**src/rtl/pipe_ctrl_pkg.sv**
```systemverilog
// pipe_ctrl_pkg: shared state encoding and default widths for the pipeline controller
package pipe_ctrl_pkg;
  typedef enum logic {IDLE, MULTI} state_t;
  localparam int DEF_REG_IDX_W = 3;
  localparam int DEF_MASK_W = 8;
  localparam int DEF_ADDR_W = 16;
endpackage

```
**src/rtl/lsb_pick.sv**
```systemverilog
// lsb_pick: lowest-set-bit index, mask with that bit cleared, and single-bit flag
module lsb_pick #(
  parameter int MASK_W = 8,
  parameter int IDX_W = 3
) (
  input  logic [MASK_W-1:0] mask,
  output logic [IDX_W-1:0]  idx,
  output logic [MASK_W-1:0] rest,
  output logic              one_left
);
  // scan from the top so the lowest set bit is the last one to win
  always_comb begin
    idx = '0;
    for (int i = MASK_W - 1; i >= 0; i--) idx = mask[i] ? IDX_W'(i) : idx;
  end
  assign rest = mask & (mask - 1'b1);
  assign one_left = |mask & ~|rest;
endmodule

```
**src/rtl/pipe_hazard_ctrl.sv**
```systemverilog
// pipe_hazard_ctrl: stall, flush and LM/SM micro-op sequencing for the six-stage pipeline
module pipe_hazard_ctrl
  import pipe_ctrl_pkg::*;
#(
  parameter int REG_IDX_W = DEF_REG_IDX_W,
  parameter int MASK_W = DEF_MASK_W,
  parameter int ADDR_W = DEF_ADDR_W
) (
  input  logic                 clk,
  input  logic                 rst,
  input  logic                 rr_valid,
  input  logic [REG_IDX_W-1:0] rr_rs1,
  input  logic [REG_IDX_W-1:0] rr_rs2,
  input  logic                 rr_uses_rs1,
  input  logic                 rr_uses_rs2,
  input  logic                 rr_is_lm,
  input  logic                 rr_is_sm,
  input  logic [MASK_W-1:0]    rr_mask,
  input  logic                 ex_valid,
  input  logic                 ex_is_load,
  input  logic                 ex_wr_en,
  input  logic [REG_IDX_W-1:0] ex_rd,
  input  logic                 ex_redirect,
  input  logic [ADDR_W-1:0]    ex_target,
  output logic                 hold_pc,
  output logic                 hold_if_id,
  output logic                 hold_id_rr,
  output logic                 bubble_rr_ex,
  output logic                 flush_if_id,
  output logic                 flush_id_rr,
  output logic                 pc_sel,
  output logic [ADDR_W-1:0]    pc_target,
  output logic                 uop_valid,
  output logic [REG_IDX_W-1:0] uop_reg,
  output logic [REG_IDX_W-1:0] uop_offset,
  output logic                 uop_last,
  output logic                 busy
);
  state_t state;
  logic [MASK_W-1:0] rem, pick_in, rest;
  logic [REG_IDX_W-1:0] cnt, idx;
  logic one_left, idle, live, load_use, start, issue, hold;
  assign idle = state == IDLE;
  assign live = ~rst & ~ex_redirect;
  assign pick_in = idle ? rr_mask : rem;
  lsb_pick #(.MASK_W(MASK_W), .IDX_W(REG_IDX_W)) u_pick (
    .mask(pick_in), .idx(idx), .rest(rest), .one_left(one_left)
  );
  assign load_use = live & idle & ex_valid & ex_is_load & ex_wr_en & rr_valid &
                    ((rr_uses_rs1 & rr_rs1 == ex_rd) | (rr_uses_rs2 & rr_rs2 == ex_rd));
  assign start = live & ~load_use & idle & rr_valid & (rr_is_lm | rr_is_sm);
  assign issue = (start | (live & ~idle)) & |pick_in;
  assign hold = load_use | (issue & ~one_left);
  assign hold_pc = hold;
  assign hold_if_id = hold;
  assign hold_id_rr = hold;
  assign bubble_rr_ex = ~rst & (ex_redirect | load_use | (start & ~|rr_mask));
  assign flush_if_id = ~rst & ex_redirect;
  assign flush_id_rr = ~rst & ex_redirect;
  assign pc_sel = ~rst & ex_redirect;
  assign pc_target = ex_target;
  assign uop_valid = issue;
  assign uop_reg = issue ? idx : '0;
  assign uop_offset = (issue & ~idle) ? cnt : '0;
  assign uop_last = issue & one_left;
  assign busy = ~rst & ~idle;
  // sequence state: redirect or reset aborts, multi-bit masks walk rem one bit per cycle
  always_ff @(posedge clk) begin
    if (rst | ex_redirect) begin
      state <= IDLE;
      rem <= '0;
      cnt <= '0;
    end else if (issue & ~one_left) begin
      state <= MULTI;
      rem <= rest;
      cnt <= (idle ? '0 : cnt) + 1'b1;
    end else if (issue) begin
      state <= IDLE;
      rem <= '0;
      cnt <= '0;
    end
  end
endmodule
```
**config.mk**
```make
export PLATFORM = asap7
export DESIGN_NAME = pipe_hazard_ctrl
export DESIGN_NICKNAME = d
export VERILOG_FILES = /design/src/rtl/pipe_ctrl_pkg.sv /design/src/rtl/lsb_pick.sv /design/src/rtl/pipe_hazard_ctrl.sv
export SDC_FILE = /design/constraint.sdc
export NUM_CORES = 1
export LEC_CHECK = 0
export ABC_AREA = 1
export BUFFER_PORTS_ARGS = -buffer_cell BUFx4_ASAP7_75t_R
export CAP_MARGIN = 30
export CORE_MARGIN = 2.5
export CORE_UTILIZATION = 27
export CORNER = TC
export DETAILED_ROUTE_END_ITERATION = 12
export PLACE_DENSITY = 0.49
export SYNTH_ARGS = -nofsm -noshare
export SYNTH_HDL_FRONTEND = slang
export SYNTH_SLANG_ARGS = --single-unit
```
**constraint.sdc**
```tcl
# times in ps, capacitances in fF
create_clock -name clk -period 646 [get_ports clk]
set_clock_uncertainty 5 [all_clocks]
set_input_delay 32.3 -clock clk [delete_from_list [all_inputs] [get_ports clk]]
set_output_delay 32.3 -clock clk [all_outputs]
set_load 2 [all_outputs]
```
# Word-level counts from Yosys, hierarchy flattened
# Cells that the tools add are included.
# classes
n_addsub	2
bitwise_logic	36
div	0
n_mul	0
mux	18
eq_ne	2
order_cmp	0
reduce_logical	6
shift	0
# op_table
op	count
$mux W3	13
$mux W8	3
$reduce_or A8 Y1	3
$and A1 B1 Y1	23
$and A8 B8 Y8	1
$sub A8 B1 Y8 const B	1
$or A1 B1 Y1	7
$eq A3 B3 Y1	2
$not A1 Y1	5
$add A3 B1 Y3 const B	1
$logic_not A1 Y1	2
$mux W1	2
$reduce_bool A2 Y1	1
# word_totals
out_inout_bits	32
memories	0
word_cells	67
regBits	12
latchBits	0
inputBits	44
ram_bits	0
rom_bits	0

# Longest topological paths before layout
# Gate-level depths: netlist of the first run.
# depth
depth_word	17
depth_mapped	13

# Cells and area by module
# A second synthesis of the first run with hierarchy kept.
# hier_totals
hier_cells	209
area_unflattened_um2	22.555
# by_module_without_submodules
module	cells_per_inst	instances	area_each_um2
pipe_hazard_ctrl	167	1	18.925
lsb_pick	42	1	3.630

# Worst setup path before layout of the first run
# OpenSTA, ideal clock, no wires.
# synth_path
path_kind	reg2out
from	register state
to	output port hold_if_id
path_stages_with_launch	12
required_time_ps	608.7
setup_slack_ps	284.7
arrival_time_ps	324.0
path_cell_list	DFFHQNx1 -> BUFx12f -> BUFx12f -> OAI21x1 -> NOR2x2 -> NAND2x2 -> NOR2x2 -> AOI21x1 -> NOR2x1 -> AOI21x1 -> AO21x1 -> BUFx2
# synth_between
elab_chain_cells	16
# synth_rtl
item	line	rtl
start, declared	pipe_hazard_ctrl.sv:39	state_t state;
start signal, assigned	pipe_hazard_ctrl.sv:70	state <= IDLE;
start signal, assigned	pipe_hazard_ctrl.sv:74	state <= MULTI;
start signal, assigned	pipe_hazard_ctrl.sv:78	state <= IDLE;
$not A1 Y1	pipe_hazard_ctrl.sv:43	assign idle = state == IDLE;
$and A1 B1 Y1 (6 in series)	pipe_hazard_ctrl.sv:49	assign load_use = live & idle & ex_valid & ex_is_load & ex_wr_en & rr_valid &
$not A1 Y1	pipe_hazard_ctrl.sv:51	assign start = live & ~load_use & idle & rr_valid & (rr_is_lm | rr_is_sm);
$and A1 B1 Y1 (4 in series)	pipe_hazard_ctrl.sv:51	
$or A1 B1 Y1	pipe_hazard_ctrl.sv:52	assign issue = (start | (live & ~idle)) & |pick_in;
$and A1 B1 Y1	pipe_hazard_ctrl.sv:52	
$and A1 B1 Y1	pipe_hazard_ctrl.sv:53	assign hold = load_use | (issue & ~one_left);
$or A1 B1 Y1 *	pipe_hazard_ctrl.sv:53	
end, declared	pipe_hazard_ctrl.sv:26	output logic hold_if_id,
# Mark *: on every way between the ends. The rest lies on a longest branch, timed or not.

# Worst setup path in the final report of the first run
# layout_path
from	register state
to	output port uop_reg[1]
# layout_between
elab_chain_cells	15
# layout_rtl
item	line	rtl
$not A1 Y1	pipe_hazard_ctrl.sv:43	
$and A1 B1 Y1 (6 in series)	pipe_hazard_ctrl.sv:49	
$not A1 Y1	pipe_hazard_ctrl.sv:51	
$and A1 B1 Y1 (4 in series)	pipe_hazard_ctrl.sv:51	
$or A1 B1 Y1	pipe_hazard_ctrl.sv:52	
$and A1 B1 Y1	pipe_hazard_ctrl.sv:52	
$mux W3 *	pipe_hazard_ctrl.sv:63	assign uop_reg = issue ? idx : '0;
end, declared	pipe_hazard_ctrl.sv:34	output logic [REG_IDX_W-1:0] uop_reg,
# Marks and branches as above.

==> summary.md, run 1 <==
| Metric | Value |
|---|---|
| Remaining antenna violation count | `0` |
| CTS tree | `done` |
| Final TNS setup | `0 ps` |
| DRT Wirelength | `416 um` |
| Crit-path max FO | `19` |
| IO Pins | `76` |
| WP data arrival | `513 ps` |
| Crit. End Element | `output port` |
| Setup violators final | `0` |
| Yosys reg bits | `11` |
| Initial core utilization | `0.285` |
| First DRT Iteration DRCs | `30` |
| M2 Wirelength | `approximately 160 um` |
| Syn Nets | `215` |
| Avg WL per Cell | `approximately 1.7 um` |
| CTS Buf Count | `3` |
| Hold EP | `rem[5]$_SDFFE_PP0P_` |
| Number of global-route vias before repair | `between 1000 and 1500` |
| Design area | `between 20 and 25 um^2` |
| Maximum vdd drop | `between 0.5 and 0.6 mV` |
| Min-delay src | `rr_mask[5]` |
| Number of warnings issued by yosys | `1` |
| Vias/cell | `roughly 5.4` |
| Crit. Startpoint | `state$_SDFFE_PP0P_` |
| Port buffer count | `43` |
| Vias | `roughly 1400` |
| Worst-path clk slew | `roughly 22 ps` |
| Hold buffer count at cts | `0` |
| Status | `completed` |
| RD Place Congestion | `0.508` |
| Total grt overflow | `0` |
| Post-Syn Area | `between 15 and 20 um^2` |
| Worst Tran Pin Value | `just under 200 ps` |
| RSZ-0062 raised after global routing | `false` |
| Max-cap viol count | `0` |
| Commonest cells after routing, fill and taps aside | `BUFx4, NAND2x1, NOR2x1, INVx1, AOI21x1` |
| Nets | `approximately 240` |
| Worst reg2reg path depth | `10` |
| Worst Hold Class | `in2reg` |
| Synth Instances | `171` |
| Period minus WS final | `550 ps` |
| Worst-case headroom to the max-slew limit | `0.381` |
| # diodes | `0` |
| WL M4 | `between 20 and 25 um` |
| Leak | `between 0.015 and 0.02 uW` |
| PwrDens | `approximately 2800 nW/um^2` |
| Setup Fix Bufs, Post-CTS | `0` |
| Final Max Slew Viols | `0` |
| Area grow syn2layout | `22.9%` |
| CTS Sinks | `11` |
| Sequential area share after synthesis | `0.177` |
| Top post-synthesis cells by area | `DFFHQNx1, NAND2x1, AOI21x1` |
| Die Span Y | `about 13 um` |
| Max Clk Rate | `around 1800 MHz` |
| Post-synth top area cell | `DFFHQNx1` |
| Period utilization | `0.851` |
| Most common cell after layout, fill and taps aside | `BUFx4` |
| Worst hold stages | `5` |
| Required time worst endpoint | `approximately 610 ps` |
| Synthesized area per cell | `roughly 0.11 um^2` |
| Fraction of layout cells with a size suffix above 1 | `0.381` |
| Reg-to-reg endpoint | `rem[4]$_SDFFE_PP0P_` |
| Clock tree buffer depth | `2` |
| Overall routing resource usage | `0.0285` |
| Kind of critical path | `reg2out` |
| TritonRoute pass-1 iters | `2` |
| First-pass GRT wire length | `around 640 um` |
| Share of the synthesized area in the top cell type | `0.177` |
| Num rows | `29` |
| DP Area | `~22 um^2` |
| Reg2reg start | `state$_SDFFE_PP0P_` |
| Crit start category | `flop` |
| Internal reg-to-reg setup slack | `179 ps` |
| Die area | `~170 um^2` |
| Clock latency at the later pin of the worst-skew pair | `roughly 41 ps` |
| Core Region | `around 64 um^2` |
| Largest net degree at the start of global routing | `20` |
| Hold Violations, Final | `0` |
| Clock root cell | `BUFx2` |
| M3 Routed Length | `around 170 um` |
| Number of distinct library cells after synthesis | `22` |
| Die width | `around 13 um` |
| Remaining DRCs | `0` |
| Dpl hpwl | `around 370 um` |
| # resized after CTS | `0` |
| H-tree Lvls | `1` |
## power by group
| part | internal (uW) | switching [uW] |
|---|---|---|
| Combinational | 12.3 | 14.5 |
| Clock | 6.27 | 6.83 |
| Sequential | 20.9 | 1.63 |
## worst max-delay path by stage
stage,endpoint,depth (start not counted)
global placement,uop_reg[1],10
CTS,uop_reg[1],10
global route,uop_reg[1],10
floorplan,hold_if_id,11
finish,uop_reg[1],10
detailed placement,uop_reg[1],10
## synthesized netlist by cell type (all sizes together)
cell	instances
NAND2	27
BUF	24
NOR2	23
INV	22
AOI21	18
DFFHQN	11
OAI21	10
XOR2	8
AND3	6
AO21	6
OR2	5
AND2	4
OA21	2
OR3	2
OR4	2
OA211	1
## layout make-up
| cell class | count | area (um^2) |
|---|---|---|
| flip-flops and latches | 11 | 3.21 |
| multi-input cells | 114 | 11.8 |
| well taps | 58 | 1.69 |
| clock buffers | 4 | 0.292 |
| fillers | 339 | 41.5 |
| inverters | 22 | 0.991 |
| repair buffers | 43 | 4.39 |
## sequential cells by signal, summed over array words and instances (netlist names)
register	cells
rem	7
cnt	3
state	1
## critical path: stages (launching register included)
cell and delay [ps]:
DFFHQNx1 136, INVx2 30, NAND2x1 25, AOI21x1 29, NAND2x2 40, NOR2x2 21, INVx2 11, OAI21x1 41
INVx1 67, AND3x1 38, BUFx4 26
## stage by stage
stage	std cells	hold slack [ps]	util	worst slack [ps]	power, uW
after floorplan	171	58.8	-	285	46.4
after global placement	248	59.6	0.345	154	50.4
after detailed placement	248	59.6	0.345	144	50.3
after CTS	252	42.7	0.350	94.0	62.9
after global routing	252	45.7	0.350	69.6	64.9
final	252	43.9	0.350	96.2	62.3
## routing by layer
metal	track usage	share of wire
M7	0	0
M6	0	0
M5	0.0262	0.16
M4	0.0108	0.055
M3	0.0507	0.41
M2	0.0534	0.37
## logic make-up after synthesis
family                    synth area share
AOI/OAI and AO/OA                    0.226
xor gates and xnor gates            0.0706
buffers and inverters                0.177
DFF                                  0.177
and+or+nand+nor                      0.350
(Power assumes the default switching activity.)
==> run 2: changes to the inputs <==
--- a/config.mk
+++ b/config.mk
@@ -6,13 +6,12 @@
 export NUM_CORES = 1
 export LEC_CHECK = 0
 export ABC_AREA = 1
-export BUFFER_PORTS_ARGS = -buffer_cell BUFx4_ASAP7_75t_R
 export CAP_MARGIN = 30
-export CORE_MARGIN = 2.5
-export CORE_UTILIZATION = 27
+export CORE_UTILIZATION = 35
 export CORNER = TC
 export DETAILED_ROUTE_END_ITERATION = 12
-export PLACE_DENSITY = 0.49
+export DONT_BUFFER_PORTS = 1
+export PLACE_DENSITY = 0.47
 export SYNTH_ARGS = -nofsm -noshare
 export SYNTH_HDL_FRONTEND = slang
 export SYNTH_SLANG_ARGS = --single-unit
==> summary.md, run 2 (same netlist as run 1, synthesis figures left out) <==
| Metric | Value |
|---|---|
| Status | `completed` |
| Maximum vdd drop | `roughly 0.57 mV` |
| # diodes | `0` |
| Final TNS setup | `0 ps` |
| Port buffer count | `0` |
| Combinational power share | `0.352` |
| Period minus WS final | `542 ps` |
| Non-Filler Instances | `roughly 200` |
| Overall routing resource usage | `0.0525` |
| DP Area | `around 17 um^2` |
| Area of the multi-input gates | `around 12 um^2` |
| Placed insts | `about 200` |
| Vias | `~1200` |
| Largest register FFs | `7` |
| Core Region | `between 50 and 60 um^2` |
| Flop pwr share | `0.407` |
| Die width | `9.20 um` |
| DRT Wirelength | `~360 um` |
| Clock root cell | `BUFx2` |
| Internal reg-to-reg setup slack | `169 ps` |
| Remaining DRCs | `0` |
| Fraction of layout cells with a size suffix above 1 | `0.205` |
| Crit start category | `flop` |
| WP data arrival | `approximately 500 ps` |
| Clock Power Share | `0.241` |
| Largest Register | `rem` |
| Largest net degree at the start of global routing | `20` |
| Hold Violations, Final | `0` |
| Psw | `between 20 and 25 uW` |
| Required time worst endpoint | `609 ps` |
| Dpl hpwl | `315 um` |
| Final core occ | `0.355` |
| Final Max Slew Viols | `0` |
| M3 Routed Length | `about 150 um` |
| # resized after CTS | `0` |
| Worst Tran Pin Value | `199 ps` |
| First DRT Iteration DRCs | `4` |
| Die area | `roughly 85 um^2` |
| RD Place Congestion | `0.501` |
| M2 Wirelength | `roughly 100 um` |
| Clock tree buffer depth | `2` |
| Power Internal | `34.0 uW` |
| Period utilization | `0.839` |
| FF/Latch Area | `~3.2 um^2` |
| PwrDens | `approximately 3100 nW/um^2` |
| Total grt overflow | `0` |
| Worst-case headroom to the max-slew limit | `0.377` |
| Clock latency at the later pin of the worst-skew pair | `a little over 40 ps` |
| IO Pins | `76` |
| Switching Share | `0.383` |
| Max Clk Rate | `between 1500 and 2000 MHz` |
| Crit-path max FO | `19` |
| Num rows | `26` |
| Vias/cell | `a little under 6` |
| Worst-path clk slew | `~24 ps` |
| Setup WS pre-CTS | `~150 ps` |
| Avg WL per Cell | `between 1.5 and 2 um` |
| Setup violators final | `0` |
| RSZ-0062 raised after global routing | `false` |
| Kind of critical path | `reg2out` |
| Nets | `~200` |
| CTS Sinks | `11` |
| Worst setup slack after layout | `104 ps` |
| CTS Buf Count | `3` |
| TritonRoute pass-1 iters | `3` |
| Number of global-route vias before repair | `approximately 1200` |
| Top flop regs | `rem (7), cnt (3), state (1)` |
| Setup Fix Bufs, Post-CTS | `0` |
| Commonest cells after routing, fill and taps aside | `NAND2x1, NOR2x1, INVx1` |
| Leak | `~0.013 uW` |
| H-tree Lvls | `1` |
| Die Span Y | `9.20 um` |
| Fillers | `approximately 290` |
| Max-cap viol count | `0` |
| Hold buffer count at cts | `0` |
| Worst Hold Class | `in2reg` |
| Design area | `17.8 um^2` |
| Initial core utilization | `0.363` |
| WL M4 | `roughly 54 um` |
| Remaining antenna violation count | `0` |
| CTS tree | `done` |
| Most common cell after layout, fill and taps aside | `NAND2x1` |
| Area grow syn2layout | `-2.25%` |
| Crit. End Element | `output port` |
| First-pass GRT wire length | `559 um` |
## run 2: changes by cell type in the layout (fill, tap and decap cells not counted), sizes merged
cell / previous run / this run
BUF: 47 / 4
## run 2: power groups by stage
stage | combinational (uW) | sequential (uW) | clock, uW
after floorplan | 24.3 | 22.1 | 0
after global placement | 19.5 | 23.3 | 0
after detailed placement | 19.7 | 23.3 | 0
after CTS | 19.7 | 22.5 | 13.8
after global routing | 20.6 | 22.5 | 14.3
final | 19.4 | 22.5 | 13.3
## run 2: path summary, 6_finish.rpt
kind,startpoint,end,cells after the start
max,state$_SDFFE_PP0P_,uop_reg[1],9
min,rr_mask[1],rem[1]$_SDFFE_PP0P_,4
max reg2reg,state$_SDFFE_PP0P_,rem[4]$_SDFFE_PP0P_,10
min reg2reg,rem[5]$_SDFFE_PP0P_,rem[5]$_SDFFE_PP0P_,2
## run 2: routing by layer
| metal | GRT usage | part of all wire |
|---|---|---|
| M7 | 0 | 0 |
| M5 | 0.0402 | 0.13 |
| M3 | 0.0970 | 0.42 |
| M2 | 0.0792 | 0.29 |
| M6 | 0 | 0 |
| M4 | 0.0452 | 0.15 |
## run 2: per-stage QoR
stage | hold slack, ps | power [uW]
detailed placement | 59.6 | 43.0
CTS | 14.5 | 56.0
global route | 15.8 | 57.5
floorplan | 58.8 | 46.4
finish | 15.7 | 55.2
global placement | 59.6 | 42.9
## run 2: final cells by class
type,instances,area share
tap,52,0.0854
multi-input combinational,114,0.662
clock buffer,4,0.0164
inverter,22,0.0558
sequential,11,0.181
## run 2: critical path: stages, from the launching register on
cell and delay [ps]:
DFFHQNx1 135, INVx2 32, NAND2x1 25, AOI21x1 28
NAND2x2 40, NOR2x2 21, INVx2 11, OAI21x1 40
INVx1 72, AND3x1 48
==> run 3: changes to the inputs <==
--- a/config.mk
+++ b/config.mk
@@ -11,7 +11,7 @@
 export CORNER = TC
 export DETAILED_ROUTE_END_ITERATION = 12
 export DONT_BUFFER_PORTS = 1
-export PLACE_DENSITY = 0.47
+export PLACE_DENSITY = 0.49
 export SYNTH_ARGS = -nofsm -noshare
 export SYNTH_HDL_FRONTEND = slang
 export SYNTH_SLANG_ARGS = --single-unit
==> constraint.sdc (replaced) <==
# times in ps, capacitances in fF
create_clock -name clk -period 450 [get_ports clk]
set_clock_uncertainty 5 [all_clocks]
set_input_delay 22.5 -clock clk [delete_from_list [all_inputs] [get_ports clk]]
set_output_delay 22.5 -clock clk [all_outputs]
set_load 2 [all_outputs]
==> summary.md, run 3 (same netlist as run 1, synthesis figures left out) <==
| Metric | Value |
|---|---|
| Status | `completed` |
| Design area | `18.1 um^2` |
| H-tree Lvls | `1` |
| Power Internal | `49.5 uW` |
| Port buffer count | `0` |
| Clock tree buffer depth | `2` |
| M3 Routed Length | `~150 um` |
| Core Region | `about 50 um^2` |
| Largest register FFs | `7` |
| WP data arrival | `368 ps` |
| Worst setup slack after layout | `between 50 and 60 ps` |
| CTS Buf Count | `3` |
| Most common cell after layout, fill and taps aside | `NAND2x1` |
| Max-cap viol count | `0` |
| Final Max Slew Viols | `0` |
| IO Pins | `76` |
| TritonRoute pass-1 iters | `2` |
| Fraction of layout cells with a size suffix above 1 | `0.226` |
| CP max-delay cell | `DFFHQNx1` |
| Worst-case headroom to the max-slew limit | `0.612` |
| # diodes | `0` |
| First DRT Iteration DRCs | `6` |
| Tot Pwr | `roughly 81 uW` |
| M2 Wirelength | `116 um` |
| Die width | `9.20 um` |
| Clock root cell | `BUFx2` |
| CTS Sinks | `11` |
| Num rows | `26` |
| Overall routing resource usage | `0.0535` |
| Nets | `200` |
| Combinational power share | `0.382` |
| FF/Latch Area | `between 3 and 4 um^2` |
| Worst hold stages | `4` |
| Crit-path cells | `BUFx3, INVx2, NAND2x1, AOI21x1, NAND2x2, NOR2x2, INVx2, OAI21x1, AOI21x1, AO21x1` |
| Max Clk Rate | `2530 MHz` |
| Flop pwr share | `0.375` |
| WL M4 | `around 50 um` |
| Required time worst endpoint | `around 420 ps` |
| Psw | `between 30 and 40 uW` |
| Kind of critical path | `reg2out` |
| Initial core utilization | `0.363` |
| Crit. End Element | `output port` |
| Final TNS setup | `0 ps` |
| Maximum vdd drop | `0.784 mV` |
| Largest net degree at the start of global routing | `20` |
| RD Place Congestion | `0.500` |
| DRT Wirelength | `about 360 um` |
| Period minus WS final | `396 ps` |
| Number of global-route vias before repair | `between 1000 and 1500` |
| CTS tree | `done` |
| Die area | `roughly 85 um^2` |
| First-pass GRT wire length | `571 um` |
| CP peak stage delay | `52 ps` |
| Total grt overflow | `0` |
| Die Span Y | `approximately 9 um` |
| Crit-path max FO | `19` |
| Clock latency at the later pin of the worst-skew pair | `roughly 41 ps` |
| Area of the multi-input gates | `between 10 and 15 um^2` |
| Top flop regs | `rem (7), cnt (3), state (1)` |
| RSZ-0062 raised after global routing | `false` |
| PwrDens | `between 4000 and 5000 nW/um^2` |
| Largest Register | `rem` |
| Hold Violations, Final | `0` |
| Worst Tran Pin Value | `124 ps` |
| DP Area | `around 18 um^2` |
| Clock Power Share | `0.243` |
| Vias/cell | `5.85` |
| Worst-path clk slew | `24 ps` |
| Area grow syn2layout | `-0.403%` |
| Commonest cells after routing, fill and taps aside | `NAND2x1, NOR2x1, INVx1` |
| Avg WL per Cell | `approximately 1.7 um` |
| Remaining DRCs | `0` |
| Setup WS pre-CTS | `roughly 20 ps` |
| Worst Hold Class | `in2reg` |
| Final core occ | `0.362` |
| Crit start category | `flop` |
| Worst reg2reg path depth | `12` |
| Period utilization | `0.879` |
| Leak | `about 0.014 uW` |
| Dpl hpwl | `303 um` |
| Setup violators final | `0` |
| Vias | `about 1200` |
| Remaining antenna violation count | `0` |
| Switching Share | `0.387` |
| Fillers | `~260` |
## run 3: what timing repair did
action                                  CTS  global route
resized for setup                         2             0
hold buffers                              0             0
cloned                                    0             1
endpoints found under the setup margin    7             7
setup buffers                             1             1
## run 3: path summary, 6_finish.rpt
path,endpoint,from,slack (ps)
setup reg to reg,cnt[1]$_SDFFE_PP0P_,state$_SDFFE_PP0P_,67
hold reg to reg,rem[5]$_SDFFE_PP0P_,rem[5]$_SDFFE_PP0P_,65
hold / removal,rem[5]$_SDFFE_PP0P_,rr_mask[5],4
setup / recovery,hold_if_id,state$_SDFFE_PP0P_,54
## run 3: layer usage
metal / GRT usage / vias up / part of all wire
M7: 0 / - / 0
M6: 0 / 0 / 0
M5: 0.0378 / 0 / 0.13
M4: 0.0380 / 61 / 0.14
M3: 0.0937 / 78 / 0.41
M2: 0.0969 / 587 / 0.32
M1: - / 484 / -
## run 3: critical path: cells and delay by family (launching register included)
family / cells / cell delay [ps]
AOI/OAI and AO/OA: 4 / 113
and+or+nand+nor: 3 / 80
buffers and inverters: 3 / 77
DFF: 1 / 52
## run 3: area by class of cell
type | count | area share
clock buffers | 4 | 0.0161
flip-flops and latches | 11 | 0.177
inverters | 22 | 0.0564
repair inverters | 1 | 0.00242
well taps | 52 | 0.0838
repair buffers | 3 | 0.0145
multi-input cells | 114 | 0.649
## run 3: per-stage QoR
step | std cells | hold WS (ps)
2_1_floorplan | 171 | 49.0
3_3_place_gp | 200 | 40.0
3_5_place_dp | 200 | 40.0
4_1_cts | 205 | 3.62
5_1_grt | 207 | 4.43
6_report | 207 | 3.95
## run 3: power by group through the flow
| stage | combinational [uW] | sequential [uW] | clock, uW |
|---|---|---|---|
| 6_report | 30.9 | 30.3 | 19.6 |
| 5_1_grt | 32.7 | 30.3 | 21.1 |
| 4_1_cts | 30.8 | 30.3 | 20.1 |
| 3_5_place_dp | 30.4 | 31.5 | 0 |
| 3_3_place_gp | 30.2 | 31.5 | 0 |
| 2_1_floorplan | 34.9 | 31.7 | 0 |
